==> src/rtl/eye_mon_pkg.sv <==
// Shared state type, magnitude helpers and constants for the eye opening monitor.
package eye_mon_pkg;

    typedef enum logic [1:0] {
        IDLE   = 2'd0,
        SETTLE = 2'd1,
        ACCUM  = 2'd2,
        REPORT = 2'd3
    } eye_state_t;

    localparam int unsigned DEFAULT_DATA_W = 8;

    // Largest magnitude representable by a w-bit two's complement sample.
    function automatic logic [31:0] mag_max(input int unsigned w);
        return (32'd1 << (w - 1)) - 32'd1;
    endfunction

    localparam logic [31:0] MAG_MAX = mag_max(DEFAULT_DATA_W);

    // s is a w-bit sample sign-extended to 32 bits; the most negative code saturates.
    function automatic logic [31:0] sat_abs(input logic [31:0] s, input int unsigned w);
        if (s == ~mag_max(w)) begin
            return mag_max(w);
        end
        if (s[31]) begin
            return -s;
        end
        return s;
    endfunction

endpackage

==> src/rtl/eye_min_tracker.sv <==
// Running minimum of sample magnitudes over a window, with an optional
// below-threshold sample counter enabled by EYE_MON_ERRCNT_EN.
module eye_min_tracker
    import eye_mon_pkg::*;
#(
    parameter int OPEN_W = 7
`ifdef EYE_MON_ERRCNT_EN
    , parameter int ERR_THRESH = 8
    , parameter int CNT_W      = 9
`endif
) (
    input  logic              clock_with_shift,
    input  logic              reset_n,
    input  logic              i_clear,
    input  logic              i_valid,
    input  logic [OPEN_W-1:0] i_mag,
    output logic [OPEN_W-1:0] o_min,
    output logic [OPEN_W-1:0] o_min_next
`ifdef EYE_MON_ERRCNT_EN
    , output logic [CNT_W-1:0] o_err_cnt
    , output logic [CNT_W-1:0] o_err_cnt_next
`endif
);

    localparam logic [OPEN_W-1:0] MIN_INIT = OPEN_W'(mag_max(OPEN_W + 1));

    logic [OPEN_W-1:0] r_min;
    logic [OPEN_W-1:0] w_min_base;

    // A clear together with a valid sample starts the new window with that sample.
    always_comb begin
        w_min_base = i_clear ? MIN_INIT : r_min;
        o_min_next = w_min_base;
        if (i_valid && (i_mag < w_min_base)) begin
            o_min_next = i_mag;
        end
    end

    always_ff @(posedge clock_with_shift or negedge reset_n) begin
        if (!reset_n) begin
            r_min <= MIN_INIT;
        end else begin
            r_min <= o_min_next;
        end
    end

    assign o_min = r_min;

`ifdef EYE_MON_ERRCNT_EN
    logic [CNT_W-1:0] r_err_cnt;
    logic [CNT_W-1:0] w_err_base;
    logic             w_below;

    assign w_below        = i_valid && (int'(i_mag) < ERR_THRESH);
    assign w_err_base     = i_clear ? '0 : r_err_cnt;
    assign o_err_cnt_next = w_err_base + CNT_W'(w_below);

    always_ff @(posedge clock_with_shift or negedge reset_n) begin
        if (!reset_n) begin
            r_err_cnt <= '0;
        end else begin
            r_err_cnt <= o_err_cnt_next;
        end
    end

    assign o_err_cnt = r_err_cnt;
`endif

endmodule

==> src/rtl/eye_opening_monitor.sv <==
// Eye opening monitor: settles after each equaliser change, then reports the
// minimum |sample| of every WINDOW valid samples. Optional err_count via EYE_MON_ERRCNT_EN.
//
// state  | meaning
// IDLE   | disabled, waiting for enable
// SETTLE | discarding SETTLE_SAMPLES valid samples after (re)start
// ACCUM  | tracking the window minimum
// REPORT | opening_ready high; a valid sample here opens the next window
module eye_opening_monitor
    import eye_mon_pkg::*;
#(
    parameter int DATA_W         = 8,
    parameter int WINDOW         = 256,
    parameter int SETTLE_SAMPLES = 16,
    parameter int OPEN_W         = DATA_W - 1
`ifdef EYE_MON_ERRCNT_EN
    , parameter int ERR_THRESH   = 8
`endif
) (
    input  logic              clock_with_shift,
    input  logic              reset_n,
    input  logic              enable,
    input  logic              restart,
    input  logic [DATA_W-1:0] sample,
    input  logic              sample_valid,
    output logic [OPEN_W-1:0] opening,
    output logic              opening_ready,
    output logic              busy
`ifdef EYE_MON_ERRCNT_EN
    , output logic [$clog2(WINDOW):0] err_count
`endif
);

    localparam int WCNT_W = $clog2(WINDOW) + 1;
    localparam int SCNT_W = (SETTLE_SAMPLES == 0) ? 1 : $clog2(SETTLE_SAMPLES + 1);
    localparam logic [WCNT_W-1:0] WIN_LAST    = WCNT_W'(WINDOW - 1);
    localparam logic [SCNT_W-1:0] SETTLE_LAST = SCNT_W'((SETTLE_SAMPLES == 0) ? 0 : SETTLE_SAMPLES - 1);
    localparam eye_state_t        START_STATE = (SETTLE_SAMPLES == 0) ? ACCUM : SETTLE;

    eye_state_t        r_state;
    logic [SCNT_W-1:0] r_settle_cnt;
    logic [WCNT_W-1:0] r_win_cnt;
    logic [OPEN_W-1:0] r_opening;
    logic              r_ready;
    logic              r_busy;

    logic [31:0]       w_sample_ext;
    logic [31:0]       w_mag_full;
    logic [OPEN_W-1:0] w_mag;
    logic              w_clear;
    logic              w_take;
    logic [OPEN_W-1:0] w_min_reg;
    logic [OPEN_W-1:0] w_min_next;
    logic              w_unused_bits;

    assign w_sample_ext = {{(32 - DATA_W){sample[DATA_W-1]}}, sample};
    assign w_mag_full   = sat_abs(w_sample_ext, DATA_W);
    assign w_mag        = w_mag_full[OPEN_W-1:0];

    // The tracker restarts whenever no window is in progress; REPORT also clears
    // it so a sample arriving there becomes the first of the next window.
    assign w_clear = !enable || restart || (r_state != ACCUM);
    assign w_take  = enable && !restart && sample_valid &&
                     ((r_state == ACCUM) || (r_state == REPORT));

`ifdef EYE_MON_ERRCNT_EN
    logic [WCNT_W-1:0] w_err_reg;
    logic [WCNT_W-1:0] w_err_next;
    logic [WCNT_W-1:0] r_err_count;

    assign w_unused_bits = ^{w_mag_full[31:OPEN_W], w_min_reg, w_err_reg};
`else
    assign w_unused_bits = ^{w_mag_full[31:OPEN_W], w_min_reg};
`endif

    eye_min_tracker #(
        .OPEN_W     (OPEN_W)
`ifdef EYE_MON_ERRCNT_EN
        , .ERR_THRESH (ERR_THRESH)
        , .CNT_W      (WCNT_W)
`endif
    ) u_min_tracker (
        .clock_with_shift (clock_with_shift),
        .reset_n          (reset_n),
        .i_clear          (w_clear),
        .i_valid          (w_take),
        .i_mag            (w_mag),
        .o_min            (w_min_reg),
        .o_min_next       (w_min_next)
`ifdef EYE_MON_ERRCNT_EN
        , .o_err_cnt      (w_err_reg)
        , .o_err_cnt_next (w_err_next)
`endif
    );

    always_ff @(posedge clock_with_shift or negedge reset_n) begin
        if (!reset_n) begin
            r_state      <= IDLE;
            r_settle_cnt <= '0;
            r_win_cnt    <= '0;
            r_opening    <= '0;
            r_ready      <= 1'b0;
            r_busy       <= 1'b0;
`ifdef EYE_MON_ERRCNT_EN
            r_err_count  <= '0;
`endif
        end else begin
            r_ready <= 1'b0;
            if (!enable) begin
                r_state      <= IDLE;
                r_busy       <= 1'b0;
                r_settle_cnt <= '0;
                r_win_cnt    <= '0;
            end else if ((r_state == IDLE) || restart) begin
                r_state      <= START_STATE;
                r_busy       <= 1'b1;
                r_settle_cnt <= '0;
                r_win_cnt    <= '0;
            end else begin
                case (r_state)
                    SETTLE: begin
                        if (sample_valid) begin
                            if (r_settle_cnt == SETTLE_LAST) begin
                                r_state      <= ACCUM;
                                r_settle_cnt <= '0;
                                r_win_cnt    <= '0;
                            end else begin
                                r_settle_cnt <= r_settle_cnt + SCNT_W'(1);
                            end
                        end
                    end
                    ACCUM: begin
                        if (sample_valid) begin
                            if (r_win_cnt == WIN_LAST) begin
                                r_state     <= REPORT;
                                r_busy      <= 1'b0;
                                r_win_cnt   <= '0;
                                r_ready     <= 1'b1;
                                r_opening   <= w_min_next;
`ifdef EYE_MON_ERRCNT_EN
                                r_err_count <= w_err_next;
`endif
                            end else begin
                                r_win_cnt <= r_win_cnt + WCNT_W'(1);
                            end
                        end
                    end
                    REPORT: begin
                        r_state   <= ACCUM;
                        r_busy    <= 1'b1;
                        r_win_cnt <= WCNT_W'(sample_valid);
                    end
                    default: begin
                        r_state <= IDLE;
                        r_busy  <= 1'b0;
                    end
                endcase
            end
        end
    end

    assign opening       = r_opening;
    assign opening_ready = r_ready;
    assign busy          = r_busy;
`ifdef EYE_MON_ERRCNT_EN
    assign err_count     = r_err_count;
`endif

endmodule

==> config.mk <==
export PLATFORM = asap7
export DESIGN_NAME = eye_opening_monitor
export DESIGN_NICKNAME = d
export VERILOG_FILES = /design/src/rtl/eye_mon_pkg.sv /design/src/rtl/eye_min_tracker.sv /design/src/rtl/eye_opening_monitor.sv
export SDC_FILE = /design/constraint.sdc
export NUM_CORES = 1
export LEC_CHECK = 0
export BUFFER_PORTS_ARGS = -buffer_cell BUFx3_ASAP7_75t_R
export CORE_MARGIN = 1.5
export CORE_UTILIZATION = 55
export CORNER = BC
export CTS_BUF_LIST = BUFx8_ASAP7_75t_R
export CTS_CLUSTER_SIZE = 12
export DETAILED_ROUTE_END_ITERATION = 10
export GPL_TIMING_DRIVEN = 0
export PLACE_DENSITY = 0.76
export SYNTH_ARGS = -nofsm -noshare
export SYNTH_HDL_FRONTEND = slang
export SYNTH_HIERARCHICAL = 1
export SYNTH_MINIMUM_KEEP_SIZE = 0
export SYNTH_SLANG_ARGS = --single-unit
==> constraint.sdc <==
# times in ps, capacitances in fF
create_clock -name clock_with_shift -period 420 [get_ports clock_with_shift]
set_clock_uncertainty 5 [all_clocks]
set_input_delay 0 -clock clock_with_shift [delete_from_list [all_inputs] [get_ports clock_with_shift]]
set_output_delay 0 -clock clock_with_shift [all_outputs]
set_load 2 [all_outputs]
==> After elaboration in Yosys (flattened, before gate mapping) <==
Index checks and enable logic that the tools add are counted.
{ "classes": {"order_cmp": 1, "reduce_logical": 16, "muxes": 38, "add_sub_neg": 3, "bitwise_logic": 1, "n_eq_ne": 15} }
{ "ops": {"columns": ["operator", "count"], "rows": [
  ["2-to-1 mux 9 bit", 6],
  ["2-to-1 mux 7 bit", 6],
  ["== test 32 bit, second input constant", 1],
  ["case mux 9 bit (3 select lines)", 1],
  ["2-to-1 mux 5 bit", 5],
  ["2-to-1 mux 1 bit", 12],
  ["2-to-1 mux 2 bit", 6],
  ["adder 9 x 1 -> 9 bit, second input constant", 1],
  ["== test 9 x 8 -> 1 bit, second input constant", 1],
  ["inequality test 4 bit, second input constant", 2],
  ["AND reduction 4 bit", 2],
  ["less-than comparator 7 bit", 1],
  ["negator 7 bit", 1],
  ["inequality test 3 x 1 -> 1 bit, second input constant", 2],
  ["case mux 2 bit (3 select lines)", 1],
  ["adder 5 x 1 -> 5 bit, second input constant", 1],
  ["== test 5 x 4 -> 1 bit, second input constant", 1],
  ["inequality test 5 x 1 -> 1 bit, second input constant", 1],
  ["AND reduction 5 bit", 1],
  ["== test 2 bit, second input constant", 2],
  ["logical AND 1 bit", 4],
  ["logical OR 1 bit", 4],
  ["inequality test 4 x 2 -> 1 bit, second input constant", 1],
  ["inequality test 4 x 3 -> 1 bit, second input constant", 1],
  ["9 further kinds", 10]
]} }
{ "totals": {"register_bits": 32, "input_bits": 13, "elab_cells": 81, "out_inout_bits": 9} }

==> Longest topological paths before layout <==
{ "logic_depth": {"word_depth": 8, "mapped_depth": 12, "mapped_depth_nobuf": 12} }

==> Hierarchy <==
Netlist, hierarchy kept.
{ "modules_own_cells": {"columns": ["mod", "seq_area_each_um2", "instances", "area_each_um2", "cells_per_inst"], "rows": [
  ["eye_opening_monitor", 9.477, 1, 22.409, 164],
  ["eye_min_tracker", 2.654, 1, 8.690, 62]
]} }

==> Least setup slack after synthesis <==
No wires, ideal clock.
{ "synth_path": {"path_type": "register -> register", "from": "register r_state[1]", "to": "register r_opening[4] (netlist: opening[4])", "arrival_ps": 270.3, "t_required_ps": 409.8, "path_stages_with_launch": 13, "path_slack_ps": 139.5, "synth_period_minus_slack_ps": 280.5, "cell_sequence": "DFFASRHQNx1 > BUFx6f > INVx4 > AND4x2 > INVx1 > BUFx6f > INVx5 > AND5x2 > OA31x2 > AND2x4 > NOR3x2 > OA33x2 > AO21x2"} }
{ "synth_via": {"elab_chain_cells": 6} }
{ "synth_lines": {"columns": ["item", "line", "text"], "rows": [
  ["start: declaration", "eye_opening_monitor.sv:40", "eye_state_t r_state;"],
  ["start signal: assignment", "eye_opening_monitor.sv:98", "r_state <= IDLE;"],
  ["start signal: assignment", "eye_opening_monitor.sv:110", "r_state <= IDLE;"],
  ["start signal: assignment", "eye_opening_monitor.sv:115", "r_state <= START_STATE;"],
  ["inequality test 2 bit *", "eye_opening_monitor.sv:62", "assign w_clear = !enable || restart || (r_state != ACCUM);"],
  ["logical OR 1 bit *", "eye_opening_monitor.sv:62", null],
  ["named net w_clear", "eye_opening_monitor.sv:50", "logic w_clear;"],
  ["2-to-1 mux 7 bit *", "eye_min_tracker.sv:32", "w_min_base = i_clear ? MIN_INIT : r_min;"],
  ["less-than comparator 7 bit", "eye_min_tracker.sv:34", "if (i_valid && (i_mag < w_min_base)) begin"],
  ["logical AND 1 bit", "eye_min_tracker.sv:34", null],
  ["2-to-1 mux 7 bit *", "eye_min_tracker.sv:34", null],
  ["named net w_min_next[4]", "eye_opening_monitor.sv:53", "logic [OPEN_W-1:0] w_min_next;"],
  ["end signal: assignment", "eye_opening_monitor.sv:139", "r_opening <= w_min_next;"],
  ["end: declaration", "eye_opening_monitor.sv:43", "logic [OPEN_W-1:0] r_opening;"]
]} }
The timed path passes the listed nets; every way through them passes the cells marked *.
A chain may end at the register's enable or synchronous reset.

==> Worst setup path in the final report <==
{ "layout_path": {"from": "register r_state[1]", "to": "register r_opening[5] (netlist: opening[5])"} }
Same word-level chain as after synthesis.

==> impl_results.md <==
* Row count at 27
* Dpl hpwl at 408 um
* Core Area at 54.3 um2
* Clk buf depth at 2
* Design Area, Final at between 30 and 40 um2
* Critical path's top delay family: simple AND/OR/NAND/NOR gates
* Die Ht at roughly 10 um
* CP bufs+invs at 5
* Mapped Cells at 222
* GRT Util Overall at 6.35%
* Max incr delay on CP at 42 ps
* Cell mode on critical path: BUFx6f
* Final worst slack at approximately 120 ps
* Die area at 110 um2
* Remaining routing DRC violations at 0
* Setup WS pre-CTS at 126 ps
* Max Clock Freq at around 3300 MHz
* Slew Limit Fails at 0
* Clock sinks at 32
* Number of global-route vias before repair at 2104
* # diodes at 0
* VDD IR-drop max at 2.00 mV
* Placed cells at 326
* Die width at roughly 10 um
* Nets at roughly 300
* Gr ovfl total at 0
* M4 WL at 35 um
* Routability congestion estimate at 0.515
* Final setup violation count at 0
* Fin crit share at 71.1%
* Root buf cell: BUFx8
* Leakage at 21.0 nW
* Share of cells above drive strength 1 at 32.5%
* Worst hold path type: primary input to asynchronous set/reset pin
* DR vias at 2244
* Slowest-stage cell, CP: DFFASRHQNx1
* Area growth, synth to finish at 20.7%
* Fin cells at ~340
* Setup TNS at 0 ps
* Largest net degree at the start of global routing at 33
* Worst Path Required at 446 ps
* Failing checks: hold timing
* Initial DRT Pass Iterations at 3
* Crit path DAT at 325 ps
* Final ANT Viol Nets at 0
* Placed instance area at 35.6 um2
* Starting Density at 56.9%
* Warnings from Yosys at 33
* Global-route wire length before repair at between 900 and 1000 um
* Final core occ at 68.7%
* Flop-to-flop setup slack at 121 ps
* H-tree levels at 2
* Max_slew headroom at 63.2%
* DRT Wirelength at 543 um
* Top Ports at 22
* Status: finished, violations left
* # Max-Cap Violations at 0
* Routed wl M3 at 284 um
* Final Hold Fails at 2
* Number of port buffers at 20
* Postcts setup bufs at 0
* Fin Hold WS at -0.250 ps
* WL per Instance at 1.58 um
* Starting DRT DRC Count at about 70
* Critical path endpoint category: flip-flop
* Critical path class: flip-flop to flip-flop
* Mapped Area at 30.9 um2
* Inserted Clock Buffers at 5
* Worst-Margin Slew at 118 ps
* CP max FO at 8
* Critical-path cell list: BUFx6f, INVx4, AND4x2, INVx1, BUFx6f, INVx5, AND5x2, OA31x2, AND2x4, NOR3x2, OA33x2, AO21x2
* Vias per cell at about 6.5
* Crit path time final at between 200 and 300 ps
* Pwr per Cell Area at 6450 mW/mm2
* Total power at roughly 0.24 mW
* Setup crit start kind: flip-flop
* Synthesized area per cell at ~0.14 um2
* RSZ-0062 raised after global routing: false
* Worst-path clk slew at about 11 ps
* Later-pin clock latency in the skew report at 35 ps
* M2 WL at 202 um
* CTS tree: built
==> report_power, final <==
part           total (mW)  internal [mW]  switching, mW
clock network       0.103         0.0572         0.0456
logic              0.0492         0.0211         0.0280
registers          0.0886         0.0851        0.00343
==> tightest hold or removal path: stages <==
cell   delay (ps)
BUFx2          10
BUFx3          11
BUFx2          45
==> cell usage in the layout, fill, tap and decap left out, types with 6 or more instances in the layout <==
cell and count:
DFFASRHQNx1 32, TIEHIx1 32, INVx1 30, BUFx3 23, AO21x1 17, NOR2x1 16, OA21x2 12, BUFx2 11
NAND2x1 11, AND3x1 9, OAI21x1 9, AOI21x1 7, OR3x1 6, AND4x1 6
==> sequential cells by signal, indices dropped and copies added, names as in the netlist <==
name / flops
r_win_cnt: 9
opening_ready: 1
busy: 1
opening: 7
r_state: 2
u_min_tracker/o_min: 7
r_settle_cnt: 5
==> layer usage <==
metal,GRT usage [%],vias up,share of wire (%)
M5,2.23,0,3.7
M4,1.50,21,6.4
M3,13.3,110,52
M7,0,-,0
M1,-,874,-
M2,13.8,1239,37
M6,0,0,0
==> area by class of cell <==
cell class	count	area [um2]
tie cells	32	1.40
well taps	54	1.57
fillers	311	17.0
clock inverters	3	0.219
flip-flops and latches	32	12.1
multi-input cells	145	16.0
clock buffers	5	0.875
inverters	34	1.62
plain buffers	9	1.11
repair buffers	29	2.41
==> path summary, 6_finish.rpt <==
check | start | cells after the start | to
worst max-delay path | r_state[1] | 12 | opening[5]
worst min-delay path | reset_n | 3 | opening_ready
worst max register to register | r_state[1] | 12 | opening[5]
worst min register to register | r_settle_cnt[2] | 1 | r_settle_cnt[2]
max in group asynchronous | reset_n | 3 | u_min_tracker/o_min[6]
min in group clock_with_shift | sample[2] | 5 | u_min_tracker/o_min[2]
==> what timing repair did <==
| action | in CTS | in global routing |
|---|---|---|
| endpoints found under the setup margin | 0 | 0 |
| hold buffers | 9 | 0 |
| endpoints found under the hold margin | 45 | 0 |
| resized for setup | 0 | 0 |
Power figures use the tool's default switching activity.
